**src/rtl/fetch_sequencer_if.sv**
```systemverilog
// Instruction-memory request/complete channel between the fetch sequencer
// (master) and a stall/done style instruction memory (slave).
interface fetch_sequencer_if;
  logic        mem_req;
  logic [15:0] mem_addr;
  logic        mem_done;
  logic [15:0] mem_data;

  modport master (output mem_req, output mem_addr, input mem_done, input mem_data);
  modport slave  (input mem_req, input mem_addr, output mem_done, output mem_data);
endinterface

```
**src/rtl/fetch_sequencer.sv**
```systemverilog
// Fetch-stage sequencer: one outstanding instruction-memory request, holds the
// instruction under decode stall, squashes in-flight fetches on redirect.
// Optional outstanding-request watchdog: define FETCH_TIMEOUT_EN.
module fetch_sequencer #(
  parameter logic [15:0] RESET_PC       = 16'h0000,
  parameter logic [15:0] NOP_INSTR      = 16'h0800,
  parameter int          TIMEOUT_CYCLES = 64
) (
  input  logic              clk,
  input  logic              rst,
  fetch_sequencer_if.master mem,
  input  logic              redirect,
  input  logic [15:0]       redirect_PC,
  input  logic              stall,
  output logic [15:0]       instr,
  output logic              instr_valid,
  output logic [15:0]       curr_PC,
  output logic [15:0]       inc_PC,
  output logic              err
);

  typedef enum logic [1:0] {S_IDLE, S_WAIT, S_FULL, S_SQUASH} state_t;

  function automatic logic [15:0] pc_add2(input logic [15:0] pc);
    return pc + 16'd2;
  endfunction

  state_t      state_q;
  logic [15:0] req_addr_q;
  logic [15:0] fetch_PC_q;
  logic [15:0] instr_q;
  logic [15:0] curr_PC_q;
  logic        instr_valid_q;
  logic        issue;

  // FULL issues the next fetch only when decode consumes the held instruction.
  assign issue        = (state_q == S_FULL) && !stall && !redirect;
  assign mem.mem_req  = (state_q == S_WAIT) || (state_q == S_SQUASH) || issue;
  assign mem.mem_addr = (state_q == S_FULL) ? fetch_PC_q : req_addr_q;

  assign instr        = instr_valid_q ? instr_q : NOP_INSTR;
  assign instr_valid  = instr_valid_q;
  assign curr_PC      = curr_PC_q;
  assign inc_PC       = pc_add2(curr_PC_q);

  always_ff @(posedge clk or negedge rst) begin
    if (!rst) begin
      state_q       <= S_IDLE;
      req_addr_q    <= RESET_PC;
      fetch_PC_q    <= RESET_PC;
      instr_q       <= NOP_INSTR;
      curr_PC_q     <= RESET_PC;
      instr_valid_q <= 1'b0;
    end else begin
      case (state_q)
        S_IDLE: begin
          req_addr_q <= RESET_PC;
          state_q    <= S_WAIT;
        end
        S_WAIT: begin
          if (mem.mem_done) begin
            if (redirect) begin
              req_addr_q <= redirect_PC;
            end else begin
              instr_q       <= mem.mem_data;
              curr_PC_q     <= req_addr_q;
              fetch_PC_q    <= pc_add2(req_addr_q);
              instr_valid_q <= 1'b1;
              state_q       <= S_FULL;
            end
          end else if (redirect) begin
            // Old request must still complete; remember where to go afterwards.
            fetch_PC_q <= redirect_PC;
            state_q    <= S_SQUASH;
          end
        end
        S_FULL: begin
          if (redirect) begin
            instr_valid_q <= 1'b0;
            req_addr_q    <= redirect_PC;
            state_q       <= S_WAIT;
          end else if (!stall) begin
            if (mem.mem_done) begin
              instr_q    <= mem.mem_data;
              curr_PC_q  <= fetch_PC_q;
              fetch_PC_q <= pc_add2(fetch_PC_q);
            end else begin
              req_addr_q    <= fetch_PC_q;
              instr_valid_q <= 1'b0;
              state_q       <= S_WAIT;
            end
          end
        end
        S_SQUASH: begin
          if (mem.mem_done) begin
            req_addr_q <= redirect ? redirect_PC : fetch_PC_q;
            state_q    <= S_WAIT;
          end else if (redirect) begin
            fetch_PC_q <= redirect_PC;
          end
        end
        default: state_q <= S_IDLE;
      endcase
    end
  end

`ifdef FETCH_TIMEOUT_EN
  localparam int CNT_W = $clog2(TIMEOUT_CYCLES + 1);

  logic [CNT_W-1:0] tmo_cnt_q;
  logic [CNT_W-1:0] tmo_cnt_d;
  logic             err_q;
  logic             waiting;

  assign waiting = ((state_q == S_WAIT) || (state_q == S_SQUASH)) && !mem.mem_done;

  always_comb begin
    tmo_cnt_d = '0;
    if (waiting) begin
      tmo_cnt_d = (tmo_cnt_q == CNT_W'(TIMEOUT_CYCLES)) ? tmo_cnt_q : tmo_cnt_q + 1'b1;
    end
  end

  always_ff @(posedge clk or negedge rst) begin
    if (!rst) begin
      tmo_cnt_q <= '0;
      err_q     <= 1'b0;
    end else begin
      tmo_cnt_q <= tmo_cnt_d;
      if (tmo_cnt_d == CNT_W'(TIMEOUT_CYCLES)) err_q <= 1'b1;
    end
  end

  assign err = err_q;
`else
  // No watchdog built; the limit parameter has no effect here.
  assign err = 1'b0 && (TIMEOUT_CYCLES > 0);
`endif

endmodule

```
**src/flat_wrapper.sv**
```systemverilog
// flat-port wrapper written by rule: the top's interface ports become plain ports
module fetch_sequencer_flat 
#(
  parameter logic [15:0] RESET_PC       = 16'h0000,
  parameter logic [15:0] NOP_INSTR      = 16'h0800,
  parameter int          TIMEOUT_CYCLES = 64
)
  (clk, rst, redirect, redirect_PC, stall, instr, instr_valid, curr_PC, inc_PC, err, mem_mem_req, mem_mem_addr, mem_mem_done, mem_mem_data);
  fetch_sequencer_if mem_i ();
  input  logic clk;
  input  logic rst;
  input  logic redirect;
  input  logic [15:0] redirect_PC;
  input  logic stall;
  output logic [15:0] instr;
  output logic instr_valid;
  output logic [15:0] curr_PC;
  output logic [15:0] inc_PC;
  output logic err;
  output wire logic [$bits(mem_i.mem_req)-1:0] mem_mem_req;
  output wire logic [$bits(mem_i.mem_addr)-1:0] mem_mem_addr;
  input wire logic [$bits(mem_i.mem_done)-1:0] mem_mem_done;
  input wire logic [$bits(mem_i.mem_data)-1:0] mem_mem_data;
  assign mem_mem_req = mem_i.mem_req;
  assign mem_mem_addr = mem_i.mem_addr;
  assign mem_i.mem_done = mem_mem_done;
  assign mem_i.mem_data = mem_mem_data;
  fetch_sequencer #(.RESET_PC(RESET_PC), .NOP_INSTR(NOP_INSTR), .TIMEOUT_CYCLES(TIMEOUT_CYCLES)) u_core (.clk(clk), .rst(rst), .mem(mem_i), .redirect(redirect), .redirect_PC(redirect_PC), .stall(stall), .instr(instr), .instr_valid(instr_valid), .curr_PC(curr_PC), .inc_PC(inc_PC), .err(err));
endmodule
```
**config.mk**
```make
export PLATFORM = asap7
export DESIGN_NAME = fetch_sequencer_flat
export DESIGN_NICKNAME = d
export VERILOG_FILES = /design/src/rtl/fetch_sequencer_if.sv /design/src/rtl/fetch_sequencer.sv /design/src/flat_wrapper.sv
export SDC_FILE = /design/constraint.sdc
export NUM_CORES = 1
export LEC_CHECK = 0
export ABC_AREA = 1
export BUFFER_PORTS_ARGS = -buffer_cell BUFx2_ASAP7_75t_R
export CELL_PAD_IN_SITES_DETAIL_PLACEMENT = 0
export CELL_PAD_IN_SITES_GLOBAL_PLACEMENT = 2
export CORE_MARGIN = 1.5
export CORE_UTILIZATION = 39
export CORNER = TC
export CTS_BUF_LIST = BUFx16f_ASAP7_75t_R
export CTS_CLUSTER_SIZE = 10
export DETAILED_ROUTE_END_ITERATION = 16
export HOLD_SLACK_MARGIN = 5.0
export PLACE_DENSITY = 0.94
export SLEW_MARGIN = 20
export SYNTH_ARGS = -nofsm -noshare
export SYNTH_HDL_FRONTEND = slang
export SYNTH_SLANG_ARGS = --single-unit
```
**constraint.sdc**
```tcl
# times in ps, capacitances in fF
create_clock -name clk -period 620 [get_ports clk]
set_input_delay 124 -clock clk [delete_from_list [all_inputs] [get_ports clk]]
set_output_delay 124 -clock clk [all_outputs]
set_load 1 [all_outputs]
```
==> results of run 1 <==
## power groups by stage
stage                     Combinational (mW)  Clock [mW]  Sequential (mW)
after detailed placement               0.585           0            0.299
after global routing                   0.614       0.173            0.302
final                                  0.581       0.167            0.296
after floorplan                        0.492           0            0.272
after global placement                 0.579           0            0.298
after CTS                              0.586       0.168            0.297
## area by class of cell
class                   instances  share of cell area
flip-flops and latches         67              0.2805
well taps                     102             0.03284
inverters                      61             0.03027
clock inverters                 6            0.005635
tie cells                      68             0.03284
repair buffers                107             0.08759
multi-input cells             456              0.4985
clock buffers                   9             0.03188
## state kept, by name, indices dropped and copies added, names as in the netlist
signal and cells:
u_core.state_q 2, u_core.req_addr_q 16, u_core.instr_valid 1, u_core.curr_PC 16, u_core.fetch_PC_q 16, u_core.instr_q 16
## worst max path at each step
stage                                              from                to  slack [ps]  depth (start not counted)
final                     u_core.state_q[1]$_DFFE_PN0P_  mem_mem_addr[11]         111                          6
after global routing      u_core.state_q[1]$_DFFE_PN0P_   mem_mem_addr[9]          95                          6
after CTS                 u_core.state_q[1]$_DFFE_PN0P_  mem_mem_addr[11]         116                          6
after detailed placement  u_core.state_q[1]$_DFFE_PN0P_  mem_mem_addr[11]         170                          6
after global placement    u_core.state_q[1]$_DFFE_PN0P_  mem_mem_addr[11]         173                          6
after floorplan           u_core.curr_PC[1]$_DFFE_PN0P_        inc_PC[15]         253                          6
## critical path, stage by stage (launching register included)
cell and delay (ps):
DFFASRHQNx1_ASAP7_75t_R 53, BUFx3_ASAP7_75t_R 41, INVx4_ASAP7_75t_R 36, NAND2x2_ASAP7_75t_R 88
NOR2x1_ASAP7_75t_R 42, AO21x1_ASAP7_75t_R 33, BUFx2_ASAP7_75t_R 22
## cells in the mapped netlist (all sizes together) (4+ instances only)
cell type	instances	area share
NAND3	8	0.017
NOR2	134	0.16
AOI22	14	0.027
AOI21	30	0.046
AND2	11	0.013
OA21	26	0.035
OR3	6	0.0069
BUF	37	0.042
AO21	76	0.087
NOR3	4	0.0084
AND3	10	0.011
OAI21	32	0.049
INV	61	0.036
DFFASRHQN	67	0.33
NAND2	86	0.099
XOR2	13	0.027
## per-layer routing
layer | vias up | wire length, um | track usage
M6 | 0 | 0 | 0
M4 | 53 | 181 | 0.02110
M1 | 2225 | - | -
M7 | - | 0 | 0
M2 | 3213 | 741 | 0.1836
M5 | 0 | 52 | 0.02263
M3 | 370 | 852 | 0.1437
## metrics by stage
| stage | util | setup slack, ps |
|---|---|---|
| floorplan | - | 253.1 |
| global placement | 0.4526 | 173.1 |
| detailed placement | 0.4526 | 169.8 |
| CTS | 0.4702 | 116.5 |
| global route | 0.4702 | 95.04 |
| finish | 0.4702 | 110.7 |
## cells by family after synthesis
family / share of synthesized area
xor+xnor: 0.02722
simple gates: 0.3139
buf+inv: 0.07786
compound gates: 0.2482
other cells: 0.001142
flops: 0.3316
==> out/summary.log, run 1 <==
[critical_path] cells on worst reg2reg path 9
[grt] gr ovfl total 0
[worst_hold_path] class of the tightest hold or removal check flop to flop
[sta] tightest hold margin 68.25 ps
[critical_path] arrival time reported for the critical path endpoint 385 ps
[synthesis] distinct cell type count after synthesis 30
[cells_and_area] number of nets in the layout 807
[routing] post-detailed-route DRC marker count 0
[cells_and_area] Area growth, synth to finish 18.24%
[placement] Placed Cells incl. Taps 861
[grt] wire length of the first global-routing pass 2767 um
[clocking] clock transition at the register clock pins on the worst setup and hold paths after CTS 11 ps
[clocking] library cell used as clock root buffer BUFx16f_ASAP7_75t_R
[cells_and_area] diode count 0
[critical_path] endpoint required time on the critical path 496 ps
[floorplanning] effective utilization at floorplan 0.3977
[sta] Worst Skew 3.362 ps
[placement] PortBufs 102
[sta] # setup viols final 0
[sta] worst slew pin tran 192.6 ps
[cells_and_area] share of cells above drive strength 1 0.2351
[synthesis] Avg Synthesized Cell Area 0.1229 um2
[clocking] clock latency reported for the late side of the worst-skew pair 48 ps
[power] maximum vdd ir drop 2623 uV
[cells_and_area] commonest non-fill, non-tap cells in the layout NOR2x1_ASAP7_75t_R (131), BUFx2_ASAP7_75t_R (102), NAND2x1_ASAP7_75t_R (85), AO21x1_ASAP7_75t_R (76)
[clocking] clock tree from TritonCTS done
[sta] number of endpoints with negative hold slack in the final report 0
[flow_run] max-cap violation count 0
[power] cell-internal power 570.0 uW
[power] share of power burned in combinational logic 0.557
[cells_and_area] most common cell after layout, fill and taps aside NOR2x1_ASAP7_75t_R
[power] Sw Ratio 0.4541
[sta] Max Transition Viols Final 0
[cells_and_area] area taken by multi-input logic gates 45.14 um2
[worst_hold_path] count of cells along the worst hold path 1
[floorplanning] die height 17.01 um
[critical_path] capturing element type of the critical path primary output
[routing] post-DR wirelength/cell 2.087 um
[synthesis] most used flip-flop cell after synthesis DFFASRHQNx1_ASAP7_75t_R
[routing] post-route antenna net violation count 0
[routing] DRC violation total after the first TritonRoute iteration 108
[clocking] CTS H-Tree Depth 3
[critical_path] CP startpoint kind flop
[routing] DR vias 5861
[run_status] outcome finished clean
[sta] Setup TNS 0 ps
[clocking] CTS Hold Bufs 0
[floorplanning] die span in x 17.01 um
[cells_and_area] final non-filler cell total 876
[grt] largest net degree at the start of global routing 50
[floorplanning] area of the placeable core 192.6 um2
[floorplanning] IO Pins 104
[grt] via count of the first global-routing pass 5219
[synthesis] ys async rst share 1.000
[synthesis] number of synthesis warnings 1
[clocking] Post-CTS Repair Setup Buffers 0
[critical_path] Crit Reg-Reg Startpoint u_core.state_q[1]$_DFFE_PN0P_
[power] sequential cell fraction of total power 0.284
[synthesis] number of standard cells after synthesis 623
[power] share of total power in the clock network 0.160
[synthesis] Seq/Total Area, Yosys 0.3316
[power] switching power 474.2 uW
[floorplanning] Cell Rows 51
[routing] post-detailed-routing wire length 1828 um
[synthesis] Mapped Area 76.59 um2
[sta] achievable frequency 1963 MHz
[sta] RSZ-0062 raised after global routing no
[sta] final period demand of the worst path 509.3 ps
[grt] Total GRT Usage 0.07588
[critical_path] critical path start-end classification flop to primary output
[critical_path] endpoint of the most critical register-to-register path u_core.fetch_PC_q[15]$_DFFE_PN0P_
[clocking] Num CTS Buffers 9
[routing] detailed-router iteration count before antenna repair 4
[critical_path] Max Fanout on Critical Path 37
[clocking] count of instances resized after the clock tree is built 0
[clocking] Sink Count 67
[power] Power Dens Cells 11530 mW/mm2
[clocking] number of buffers between clock root and the deepest sink 2
[placement] final weighted congestion in routability-driven placement 0.5639
[synthesis] FF+latch count, synth 67
[cells_and_area] register area 25.40 um2
[floorplanning] Die Footprint 289.4 um2
[power] Pleak 60.17 nW
[power] Final Total Pwr 1.044 mW
[routing] via density per instance 6.691
[sta] final worst-path cycle share 0.8215
[cells_and_area] total of fill cells in the finished design 1051
[worst_hold_path] critical hold path startpoint u_core.fetch_PC_q[0]$_DFFE_PN0P_
[worst_hold_path] Endpoint, Worst Hold u_core.fetch_PC_q[0]$_DFFE_PN0P_
[placement] post-place instance area 87.16 um2
[placement] DP Wirelength 1416 um
[critical_path] worst reg-to-reg setup slack 165 ps
[cells_and_area] cell area after layout 90.56 um2
[sta] remaining max-slew budget at the tightest pin 0.3981
Power figures use the tool's default switching activity.
==> run 2, diff against run 1 <==
- CORE_UTILIZATION: 39 -> 37
- PLACE_DENSITY: 0.94 -> 0.9
- clock period: 620 -> 510 ps (I/O delays scaled with it)
==> run 2 against run 1 <==
Hold slack improved by 1.2 ps. Via count down 1.9%. Clock power rose by 25%. Count of clock-buffer cells in the layout is the same. Critical path depth shrank 1. Cell count rose by 0.91%. Worst setup slack worse by 64 ps. Critical endpoint is now mem_mem_addr[7]. Highest routed layer unchanged.
==> out/summary.log, run 2 (synthesis gave the netlist of run 1 again) <==
[grt] largest net degree at the start of global routing 35 [-30%]
[sta] remaining max-slew budget at the tightest pin 0.3750 [-0.02310]
[routing] detailed-router iteration count before antenna repair 4 [unchanged]
[clocking] Post-CTS Repair Setup Buffers 0 [unchanged]
[sta] final worst-path cycle share 0.9090
[worst_hold_path] class of the tightest hold or removal check flop to flop
[clocking] CTS H-Tree Depth 3 [unchanged]
[critical_path] Max Fanout on Critical Path 29 [-22%]
[routing] post-DR wirelength/cell 2.074 um [-0.63%]
[cells_and_area] number of nets in the layout 812 [+0.62%]
[grt] via count of the first global-routing pass 5375 [+3.0%]
[clocking] number of buffers between clock root and the deepest sink 2 [unchanged]
[floorplanning] IO Pins 104 [unchanged]
[placement] DP Wirelength 1418 um [about the same]
[routing] post-route M2 wirelength 772 um [+4.2%]
[clocking] Num CTS Buffers 9 [unchanged]
[routing] via density per instance 6.502 [-2.8%]
[clocking] CTS Hold Bufs 0 [unchanged]
[grt] gr ovfl total 0 [unchanged]
[floorplanning] Die Footprint 302.3 um2 [+4.4%]
[placement] PortBufs 102 [unchanged]
[sta] final period demand of the worst path 463.6 ps
[clocking] library cell used as clock root buffer BUFx16f_ASAP7_75t_R
[floorplanning] area of the placeable core 201.7 um2 [+4.7%]
[routing] DRC violation total after the first TritonRoute iteration 61 [-44%]
[routing] post-route antenna net violation count 0 [unchanged]
[sta] number of endpoints with negative hold slack in the final report 0 [unchanged]
[routing] post-detailed-route DRC marker count 0 [unchanged]
[critical_path] CP startpoint kind flop
[sta] # setup viols final 0 [unchanged]
[placement] final weighted congestion in routability-driven placement 0.5475 [-2.9%]
[critical_path] endpoint required time on the critical path 408 ps [-88 ps]
[flow_run] max-cap violation count 0 [unchanged]
[floorplanning] effective utilization at floorplan 0.3798 [-0.01791]
[grt] wire length of the first global-routing pass 2867 um [+3.6%]
[routing] M3 layer wire length in the routed design 849 um [-0.35%]
[cells_and_area] cell area after layout 91.24 um2 [+0.76%]
[cells_and_area] Area growth, synth to finish 19.13%
[cells_and_area] commonest non-fill, non-tap cells in the layout NOR2x1_ASAP7_75t_R (131), BUFx2_ASAP7_75t_R (102), NAND2x1_ASAP7_75t_R (85), AO21x1_ASAP7_75t_R (76)
[sta] achievable frequency 2157 MHz
[cells_and_area] share of cells above drive strength 1 0.2410 [+0.005884]
[sta] RSZ-0062 raised after global routing no
[sta] worst slew pin tran 200.0 ps [+7.394 ps]
[critical_path] capturing element type of the critical path primary output
[sta] Max Transition Viols Final 0 [unchanged]
[routing] post-detailed-routing wire length 1833 um [+0.27%]
[clocking] count of instances resized after the clock tree is built 0 [unchanged]
[floorplanning] die span in x 17.39 um [+2.2%]
[cells_and_area] diode count 0 [unchanged]
[run_status] outcome finished clean
[sta] Setup TNS 0 ps [unchanged]
[placement] post-place instance area 87.71 um2 [+0.64%]
[floorplanning] die height 17.39 um [+2.2%]
[critical_path] critical path start-end classification flop to primary output
[floorplanning] Cell Rows 52 [+2.0%]
[routing] routed length on M4 167 um [-7.7%]
[sta] tightest hold margin 69.43 ps [+1.176 ps]
[critical_path] worst reg-to-reg setup slack 96 ps [-68 ps]
[clocking] clock latency reported for the late side of the worst-skew pair 50 ps [+2 ps]
[sta] Worst Skew 5.211 ps [+1.849 ps]
[routing] DR vias 5748 [-1.9%]
[power] Pleak 61.14 nW [+1.6%]
[power] Power Dens Cells 14030 mW/mm2 [+22%]
[routing] top layer in use M5
[grt] Total GRT Usage 0.07417 [-0.001710]
[power] maximum vdd ir drop 3253 uV [+24%]
[clocking] Sink Count 67 [unchanged]
[clocking] clock tree from TritonCTS done
[clocking] clock transition at the register clock pins on the worst setup and hold paths after CTS 11 ps [about the same]
[cells_and_area] most common cell after layout, fill and taps aside NOR2x1_ASAP7_75t_R
[critical_path] arrival time reported for the critical path endpoint 362 ps [-24 ps]
[run 2: cell count changes in the layout (fill, tap and decap cells not counted)]
cell / delta
BUFx6f_ASAP7_75t_R: +1
INVx2_ASAP7_75t_R: -1
INVx5_ASAP7_75t_R: -1
INVx6_ASAP7_75t_R: +1
INVx4_ASAP7_75t_R: +2
BUFx3_ASAP7_75t_R: +4
[run 2: cell type report]
class | instances | area, um2
fillers | 1124 | 110.4
multi-input cells | 456 | 45.14
flip-flops and latches | 67 | 25.40
repair buffers | 112 | 8.427
well taps | 104 | 3.033
tie cells | 68 | 2.974
clock buffers | 9 | 2.887
inverters | 61 | 2.741
clock inverters | 7 | 0.6415
[run 2: final timing paths]
check,startpoint,to,cells after the start
max,u_core.state_q[0]$_DFFE_PN0P_,mem_mem_addr[7],5
min,u_core.fetch_PC_q[0]$_DFFE_PN0P_,u_core.fetch_PC_q[0]$_DFFE_PN0P_,1
max reg2reg,u_core.state_q[0]$_DFFE_PN0P_,u_core.req_addr_q[9]$_DFFE_PN0P_,6
min reg2reg,u_core.fetch_PC_q[0]$_DFFE_PN0P_,u_core.fetch_PC_q[0]$_DFFE_PN0P_,1
max in group asynchronous,rst,u_core.fetch_PC_q[7]$_DFFE_PN0P_,2
min in group asynchronous,rst,u_core.curr_PC[7]$_DFFE_PN0P_,1
[run 2: critical path, cell delays in order (launching register included)]
cell and delay (ps):
DFFASRHQNx1_ASAP7_75t_R 93, NAND2x2_ASAP7_75t_R 86, BUFx3_ASAP7_75t_R 52, NOR2x1_ASAP7_75t_R 14, AO21x1_ASAP7_75t_R 29, BUFx2_ASAP7_75t_R 23
[run 2: layer usage]
layer | up-vias | global-route usage
M2 | 3162 | 0.1797
M4 | 53 | 0.02314
M5 | 0 | 0.01893
M6 | 0 | 0
M3 | 297 | 0.1404
M7 | - | 0
M1 | 2236 | -
[run 2: metrics by stage]
stage / setup slack (ps) / power [mW] / util / instances
3_5_place_dp: 94.61 / 1.081 / 0.4349 / 868
4_1_cts: 45.70 / 1.290 / 0.4524 / 884
3_3_place_gp: 100.9 / 1.074 / 0.4349 / 868
5_1_grt: 36.42 / 1.337 / 0.4524 / 884
2_1_floorplan: 165.1 / 0.9287 / - / 689
6_report: 46.40 / 1.280 / 0.4524 / 884
[run 2: report_power, final]
part / switching, mW / internal [mW] / leakage, nW / total, mW
Clock: 0.0798 / 0.128 / 5.37 / 0.208
Sequential: 0.100 / 0.261 / 11.4 / 0.361
Combinational: 0.401 / 0.311 / 44.3 / 0.712
Total: 0.581 / 0.699 / 61.1 / 1.28
